[src/rtl/bp_fpga_host_pkg.sv]
// bp_fpga_host_pkg: shared UART receive types and constants for the FPGA host
package bp_fpga_host_pkg;

    localparam int uart_default_clk_per_bit_gp = 10416;

    typedef enum logic [2:0] {
        e_idle,
        e_start,
        e_data,
        e_parity,
        e_stop,
        e_wait_high
    } uart_rx_state_e;

    function automatic int safe_clog2(input int n);
        return (n > 1) ? $clog2(n) : 1;
    endfunction

endpackage

[src/rtl/uart_baud_counter.sv]
// uart_baud_counter: bit-period counter with mid-bit and full-bit sample strobes
module uart_baud_counter
    import bp_fpga_host_pkg::*;
#(
    parameter int clk_per_bit_p = uart_default_clk_per_bit_gp
) (
    input  logic clk_i,
    input  logic reset_i,
    input  logic clear_i,
    output logic half_o,
    output logic full_o
);

    localparam int cnt_w_lp = safe_clog2(clk_per_bit_p);

    logic [cnt_w_lp-1:0] cnt_r;

    // free-running count, zeroed while idle and at every bit sample
    always_ff @(posedge clk_i)
        if (reset_i || clear_i) cnt_r <= '0;
        else cnt_r <= cnt_r + 1'b1;

    assign half_o = cnt_r == cnt_w_lp'(clk_per_bit_p / 2 - 1);
    assign full_o = cnt_r == cnt_w_lp'(clk_per_bit_p - 1);

endmodule

[src/rtl/uart_rx_framer.sv]
// uart_rx_framer: UART frame receiver with parity/stop checks and a one-entry output register; define UART_RX_SYNC_EN to add a 2-flop rx synchronizer
module uart_rx_framer
    import bp_fpga_host_pkg::*;
#(
    parameter int uart_clk_per_bit_p = uart_default_clk_per_bit_gp,
    parameter int uart_data_bits_p   = 8,
    parameter int uart_parity_bit_p  = 0,
    parameter int uart_parity_odd_p  = 0,
    parameter int uart_stop_bits_p   = 1
) (
    input  logic                        clk_i,
    input  logic                        reset_i,
    input  logic                        rx_i,
    output logic [uart_data_bits_p-1:0] data_o,
    output logic                        v_o,
    input  logic                        yumi_i,
    output logic                        parity_error_o,
    output logic                        frame_error_o,
    output logic                        overrun_o
);

    localparam int bit_w_lp = safe_clog2(uart_data_bits_p);

    logic rx_s;

`ifdef UART_RX_SYNC_EN
    logic [1:0] sync_r;

    // two-flop synchronizer, reset to the idle-high line level
    always_ff @(posedge clk_i)
        if (reset_i) sync_r <= 2'b11;
        else sync_r <= {sync_r[0], rx_i};

    assign rx_s = sync_r[1];
`else
    assign rx_s = rx_i;
`endif

    uart_rx_state_e              state_r;
    logic [bit_w_lp-1:0]         bit_r;
    logic                        stop_r;
    logic                        par_r;
    logic [uart_data_bits_p-1:0] shift_r;
    logic [uart_data_bits_p-1:0] data_r;
    logic                        v_r;
    logic                        pe_r;
    logic                        fe_r;
    logic                        ovr_r;
    logic                        half;
    logic                        full;
    logic                        sample;
    logic                        par_bad;

    assign sample  = (state_r == e_start) ? half
                   : (state_r inside {e_data, e_parity, e_stop}) && full;
    assign par_bad = (uart_parity_bit_p != 0) && par_r;

    uart_baud_counter #(.clk_per_bit_p(uart_clk_per_bit_p)) baud (
        .clk_i   (clk_i),
        .reset_i (reset_i),
        .clear_i ((state_r == e_idle) || sample),
        .half_o  (half),
        .full_o  (full)
    );

    // frame state machine; error pulses and the output word are all registered here
    always_ff @(posedge clk_i)
        if (reset_i) begin
            state_r <= e_idle;
            bit_r   <= '0;
            stop_r  <= 1'b0;
            par_r   <= 1'b0;
            shift_r <= '0;
            data_r  <= '0;
            v_r     <= 1'b0;
            pe_r    <= 1'b0;
            fe_r    <= 1'b0;
            ovr_r   <= 1'b0;
        end else begin
            pe_r <= 1'b0;
            fe_r <= 1'b0;
            if (yumi_i) v_r <= 1'b0;
            case (state_r)
                e_idle: if (!rx_s) state_r <= e_start;
                e_start:
                    if (half) begin
                        state_r <= rx_s ? e_idle : e_data;
                        bit_r   <= '0;
                        stop_r  <= 1'b0;
                        par_r   <= 1'b0;
                    end
                e_data:
                    if (full) begin
                        shift_r <= {rx_s, shift_r[uart_data_bits_p-1:1]};
                        par_r   <= par_r ^ rx_s;
                        bit_r   <= bit_r + 1'b1;
                        if (bit_r == bit_w_lp'(uart_data_bits_p - 1))
                            state_r <= (uart_parity_bit_p != 0) ? e_parity : e_stop;
                    end
                e_parity:
                    if (full) begin
                        par_r   <= par_r ^ rx_s ^ (uart_parity_odd_p != 0);
                        state_r <= e_stop;
                    end
                e_stop:
                    if (full) begin
                        if (!rx_s) begin
                            fe_r    <= 1'b1;
                            state_r <= e_wait_high;
                        end else if (stop_r == 1'(uart_stop_bits_p - 1)) begin
                            state_r <= e_idle;
                            if (par_bad) pe_r <= 1'b1;
                            else if (v_r && !yumi_i) ovr_r <= 1'b1;
                            else begin
                                data_r <= shift_r;
                                v_r    <= 1'b1;
                            end
                        end else stop_r <= 1'b1;
                    end
                e_wait_high: if (rx_s) state_r <= e_idle;
                default: state_r <= e_idle;
            endcase
        end

    assign data_o         = data_r;
    assign v_o            = v_r;
    assign parity_error_o = pe_r;
    assign frame_error_o  = fe_r;
    assign overrun_o      = ovr_r;

endmodule

[config.mk]
export PLATFORM = asap7
export DESIGN_NAME = uart_rx_framer
export DESIGN_NICKNAME = d
export VERILOG_FILES = /design/src/rtl/bp_fpga_host_pkg.sv /design/src/rtl/uart_baud_counter.sv /design/src/rtl/uart_rx_framer.sv
export SDC_FILE = /design/constraint.sdc
export NUM_CORES = 1
export LEC_CHECK = 0
export BUFFER_PORTS_ARGS = -buffer_cell BUFx3_ASAP7_75t_R
export CAP_MARGIN = 20
export CORE_ASPECT_RATIO = 0.7
export CORE_UTILIZATION = 28
export CORNER = BC
export CTS_BUF_LIST = BUFx4_ASAP7_75t_R BUFx8_ASAP7_75t_R
export CTS_CLUSTER_DIAMETER = 20
export DETAILED_ROUTE_END_ITERATION = 10
export PLACE_DENSITY = 0.5
export SYNTH_ARGS = -nofsm -noshare
export SYNTH_HDL_FRONTEND = slang
export SYNTH_SLANG_ARGS = --single-unit
[constraint.sdc]
# times in ps, capacitances in fF
create_clock -name clk_i -period 220 [get_ports clk_i]
set_clock_uncertainty 5 [all_clocks]
set_input_delay 11 -clock clk_i [delete_from_list [all_inputs] [get_ports clk_i]]
set_output_delay 11 -clock clk_i [all_outputs]
set_load 2 [all_outputs]
==> results of run 1 <==
[routing by layer]
layer  global-route usage  up-vias  wire [µm]
M7                      0        -          0
M6                      0        0          0
M5                 0.0156        0         14
M4                 0.0122       15         23
M3                 0.0645       62        185
M2                  0.115     1022        253
M1                      -      815          -
[final cells by class]
| class | instances | area, µm² | area share |
|---|---|---|---|
| Timing Repair Buffer | 40 | 3.53 | 0.108 |
| Tie cell | 1 | 0.0437 | 0.00134 |
| Inverter | 33 | 1.44 | 0.0441 |
| Sequential cell | 39 | 11.4 | 0.348 |
| Tap cell | 60 | 1.75 | 0.0534 |
| Clock inverter | 2 | 0.131 | 0.00401 |
| Multi-Input combinational cell | 136 | 13.8 | 0.421 |
| Clock buffer | 6 | 0.685 | 0.0209 |
[cell families after synthesis]
kind of cell / synth area share
xor gates and xnor gates: 0.0116
buffers and inverters: 0.0891
other: 0.00158
and+or+nand+nor: 0.327
AOI/OAI and AO/OA: 0.160
DFF: 0.411
[worst max path at each step]
stage | cells after the start | startpoint | end
3_5_place_dp | 5 | baud.cnt_r[0]$_SDFF_PP0_ | bit_r[1]$_SDFFE_PP0P_
2_1_floorplan | 7 | baud.cnt_r[0]$_SDFF_PP0_ | data_o[1]$_SDFFE_PP0P_
4_1_cts | 5 | baud.cnt_r[0]$_SDFF_PP0_ | bit_r[1]$_SDFFE_PP0P_
5_1_grt | 5 | baud.cnt_r[0]$_SDFF_PP0_ | bit_r[1]$_SDFFE_PP0P_
3_3_place_gp | 5 | baud.cnt_r[0]$_SDFF_PP0_ | bit_r[1]$_SDFFE_PP0P_
6_report | 5 | baud.cnt_r[0]$_SDFF_PP0_ | bit_r[1]$_SDFFE_PP0P_
[report_power, final]
| part | internal, mW | switching, mW |
|---|---|---|
| clock | 0.0788 | 0.0902 |
| sequential | 0.286 | 0.0129 |
| combinational | 0.0740 | 0.0873 |
| total | 0.439 | 0.190 |
[through the flow]
stage	setup slack (ps)	std cells	TNS (ps)	utilization
after floorplan	-11.8	219	-81.6	-
after global placement	2.09	303	0	0.329
after detailed placement	1.33	303	0	0.329
after CTS	3.84	317	0	0.342
after global routing	1.23	317	0	0.342
final	5.25	317	0	0.342
[sequential cells by signal, indices dropped and copies added (netlist names)]
name / flops
bit_r: 3
v_o: 1
overrun_o: 1
shift_r: 8
state_r: 3
baud.cnt_r: 14
frame_error_o: 1
data_o: 8
[worst min-delay path, cell delays in order]
cell and delay (ps):
BUFx2 10, BUFx3 11, NOR2x1 10, OA21x2 18
[what timing repair did]
| item | in CTS | in global routing |
|---|---|---|
| hold endpoints to repair | 4 | 0 |
| hold buffers | 6 | 0 |
| endpoints found under the setup margin | 0 | 1 |
| setup buffers | 0 | 0 |
[placed cells by master (no fill, tap or decap)]
master and count:
AND3x1 14, INVx3 1, INVx2 1, OR2x2 4
OR4x1 9, NOR2x1 7, OAI21x1 6, INVx1 33
AOI21x1 6, BUFx2 6, XNOR2x2 1, OR3x1 10
AND5x1 3, OAI22x1 1, DFFHQNx2 1, OA33x2 1
AND2x2 8, AND4x1 2, BUFx4 5, OA211x2 16
OR5x1 4, AOI221x1 1, BUFx3 32, BUFx6f 2
AND2x4 1, NAND3x1 2, BUFx8 1, XOR2x2 1
TIELOx1 1, NOR3x1 1, NAND2x1 31, OA21x2 3
AO21x1 4, DFFHQNx1 38
==> flow_summary.toml, run 1 <==
[status]
status = "complete, no violations"

[timing]
finalSetupViolCount = 0
period_needed_ps = 215
rsz0062_at_grt = "false"
worstMarginPinSlew_ps = 98.6
hold_ws_ps = 2.11
hold_violations = 0
drv_slew = 0
final.period_utilization = 0.976
fmax_ghz = 4.66
slew_headroom = 0.692

[grt]
grt_pass1_vias = 1689
grt_pass1_wl_um = 774
grt_usage = 0.0420
grt_overflow_total = 0
grt_max_degree = 24

[worst_setup_path]
start_kind = "flop"
crit_path_max_incr_delay_ps = 47
critical_path_class = "flop to flop"
reg2reg_from = "baud.cnt_r[0]$_SDFF_PP0_"
cp_slowest_cell = "DFFHQNx2"
r2r_setup_slack_ps = 5
r2r_end = "bit_r[1]$_SDFFE_PP0P_"
worst-path-buf-inv = 0
path_delay_family = "simple AND/OR/NAND/NOR gates"
crit_chain = "OR4x1 -> OR5x1 -> OA33x2 -> OR4x1 -> AOI21x1"
cpMostUsedCell = "OR4x1"
reg2reg_depth = 5
cp.arrival_ps = 244
cp_data_required_time_ps = 249
worstSetupEndpointType = "flop"
path_max_fanout = 5

[logic_synthesis]
syn-cell-area_um2 = 27.7
synthCells = 219
syn-num-nets = 223
synthFlopType = "DFFHQNx1"
yosys.area.top_type = "DFFHQNx1"
synthTopCellsByCount = "39 x DFFHQNx1, 33 x INVx1, 31 x NAND2x1"
ys_types = 30
synth.area.top_cells = "DFFHQNx1 41%, NAND2x1 9.8%, OA211x2 6.7%"
yosysTopAreaCellShare = 0.411
syn_avg_cell_area_um2 = 0.126
yosysWarnings = 1
yosysMostFrequentCell = "DFFHQNx1"
yosysSeqAreaShare = 0.411
async_flop_share = 0
ys_seq_elements = 39

[die]
ios = 16
dieArea_um2 = 143
coreArea_um2 = 95.8
initial_utilization = 0.289
row_count = 30
die_h_um = 10.3
dieWidth_um = 13.9

[drt]
first_pass_iters = 2
antenna_left = 0
wire_per_inst_um = 1.50
detail_route.drc_violations = 0
viasPerCell = 6.04
drt-initial-drc-count = 68
via_count = 1914
routed_wl_um = 476

[cts]
clock_latency_ps = 42
cts.sinks = 39
cts_buffers = 5
clk_path_buf_depth = 2
tritoncts = "done"
path_clk_slew_ps = 17
cts-root-buf = "BUFx4"
ctsResizeCount = 0
htree_levels = 2

[hold_path]
worstHoldPathCells = 4
hold_end = "v_o$_SDFF_PP0_"
hp-class = "primary input to flop"
hold_start = "yumi_i"

[final_layout]
design_area_um2 = 32.7
area.growth.synth_to_final_pct = 18.4
final_nets = 260
fill_cells = 460
drive_above_1_share = 0.327
antenna_cells = 0

[pwr]
power_density_mw_per_mm2 = 19200
total_power_mw = 0.629
leakagePower_nw = 22.0
irDropWorstVdd_mv = 3.85

[flow_run]
drv_cap = 0

[placed_design]
portBuffers = 14
place_area_um2 = 31.5
dpl.hpwl_um = 351
gp_congestion = 0.522
No activity file was read; power rests on OpenSTA's default activity.
==> run 2, diff against run 1 <==
--- a/config.mk
+++ b/config.mk
@@ -7,13 +7,13 @@
 export LEC_CHECK = 0
 export BUFFER_PORTS_ARGS = -buffer_cell BUFx3_ASAP7_75t_R
 export CAP_MARGIN = 20
-export CORE_ASPECT_RATIO = 0.7
-export CORE_UTILIZATION = 28
+export CORE_ASPECT_RATIO = 0.75
+export CORE_UTILIZATION = 55
 export CORNER = BC
 export CTS_BUF_LIST = BUFx4_ASAP7_75t_R BUFx8_ASAP7_75t_R
 export CTS_CLUSTER_DIAMETER = 20
 export DETAILED_ROUTE_END_ITERATION = 10
-export PLACE_DENSITY = 0.5
+export PLACE_DENSITY = 0.82
 export SYNTH_ARGS = -nofsm -noshare
 export SYNTH_HDL_FRONTEND = slang
 export SYNTH_SLANG_ARGS = --single-unit
==> flow_summary.toml, run 2 (synthesis gave the netlist of run 1 again) <==
[timing]
setup_ws_ps = 6.11
period_needed_ps = 214
finalSetupViolCount = 0
final.period_utilization = 0.972
rsz0062_at_grt = "false"
slew_headroom = 0.681
hold_ws_ps = 5.59
tns_ps = 0
fmax_ghz = 4.68
hold_violations = 0
drv_slew = 0
worstMarginPinSlew_ps = 102

[die]
initial_utilization = 0.571
die_h_um = 8.14
ios = 16
row_count = 22
coreArea_um2 = 48.4
dieArea_um2 = 82.9
dieWidth_um = 10.2

[cts]
cts_buffers = 5
tritoncts = "done"
ctsResizeCount = 0
cts-root-buf = "BUFx4"
clock_latency_ps = 43
cts.sinks = 39
path_clk_slew_ps = 17
htree_levels = 2
clk_path_buf_depth = 2

[final_layout]
layout_common_cells = "38 x DFFHQNx1, 33 x INVx1, 31 x NAND2x1, 30 x BUFx3, 16 x OA211x2"
drive_above_1_share = 0.324
design_area_um2 = 32.3
final_nets = 259
area.growth.synth_to_final_pct = 16.8
antenna_cells = 0
regMostFlops = "baud.cnt_r"
fill_cells = 248
largest_register_ff_count = 14
final_common_cell = "DFFHQNx1"

[grt]
grt_max_degree = 24
grt_overflow_total = 0
grt_pass1_vias = 1745
grt_usage = 0.0718
grt_pass1_wl_um = 764

[pwr]
irDropWorstVdd_mv = 6.88
power_density_mw_per_mm2 = 20100
leakagePower_nw = 21.9
total_power_mw = 0.649

[drt]
first_pass_iters = 3
wl_m3_um = 200
antenna_left = 0
detail_route.drc_violations = 0
viasPerCell = 6.55
wire_per_inst_um = 1.49
routed_wl_um = 446
drt-initial-drc-count = 66
via_count = 1964
wl_m2_um = 188
routed-wl-m4_um = 49

[worst_setup_path]
worst-path-buf-inv = 0
cp_slowest_cell = "DFFHQNx2"
r2r_setup_slack_ps = 6
crit_chain = "OR4x1 -> OR5x1 -> OA33x2 -> OR4x1 -> AOI21x1"
cpMostUsedCell = "OR4x1"
path_max_fanout = 5
cp_data_required_time_ps = 249
r2r_end = "bit_r[1]$_SDFFE_PP0P_"
crit_end = "bit_r[1]$_SDFFE_PP0P_"
path_delay_family = "simple AND/OR/NAND/NOR gates"
start_kind = "flop"
crit_start = "baud.cnt_r[0]$_SDFF_PP0_"
worst-path-stages = 5
reg2reg_from = "baud.cnt_r[0]$_SDFF_PP0_"
worstSetupEndpointType = "flop"
cp.arrival_ps = 243
reg2reg_depth = 5
critical_path_class = "flop to flop"
crit_path_max_incr_delay_ps = 48

[hold_path]
hp-class = "primary input to flop"

[status]
status = "complete, no violations"

[placed_design]
dpl.hpwl_um = 327
gp_congestion = 0.543
portBuffers = 14
place_area_um2 = 30.9
pre_cts_ws_ps = 3.75

[flow_run]
drv_cap = 0
-- run 2: worst min path at each step --
stage	startpoint	endpoint	slack [ps]	cells after the start
floorplan	reset_i	bit_r[1]$_SDFFE_PP0P_	0.7	1
global placement	reset_i	bit_r[1]$_SDFFE_PP0P_	17	2
detailed placement	reset_i	bit_r[1]$_SDFFE_PP0P_	17	2
CTS	rx_i	frame_error_o$_SDFF_PP0_	5	5
global route	rx_i	frame_error_o$_SDFF_PP0_	5	5
finish	rx_i	frame_error_o$_SDFF_PP0_	6	5
-- run 2: timing repair --
action                     CTS  global route
setup endpoints to repair    0             1
hold buffers                 7             0
setup buffers                0             0
hold endpoints to repair     5             0
-- run 2: layout make-up --
cell class	instances	area [µm²]	share of cell area
multi-input cells	136	13.8	0.426
flip-flops and latches	39	11.4	0.352
repair buffers	39	3.43	0.106
inverters	33	1.44	0.0447
well taps	44	1.28	0.0397
clock buffers	7	0.860	0.0266
clock inverters	1	0.0875	0.00271
tie cells	1	0.0437	0.00135
-- run 2: layer usage --
metal  global-route usage  vias up  part of all wire
M6                      0        0                 0
M4                 0.0266       13              0.11
M2                  0.182     1044              0.42
M5                 0.0237        0             0.020
M7                      0        -                 0
M1                      -      813                 -
M3                  0.122       94              0.45
-- run 2: power by group --
| group | internal, mW | switching (mW) |
|---|---|---|
| clock network | 0.0980 | 0.0903 |
| registers | 0.286 | 0.0130 |
| logic | 0.0744 | 0.0881 |
| total | 0.458 | 0.191 |
-- run 2: per-stage QoR --
stage                     utilization  std cells
after floorplan                     -        219
after CTS                       0.667        300
after global placement          0.637        285
after detailed placement        0.637        285
final                           0.667        300
after global routing            0.667        300
-- run 2: worst reg2reg max path, stage delays in order (launching register included) --
cell      delay, ps
DFFHQNx2         48
OR4x1            30
OR5x1            43
OA33x2           41
OR4x1            30
AOI21x1           9
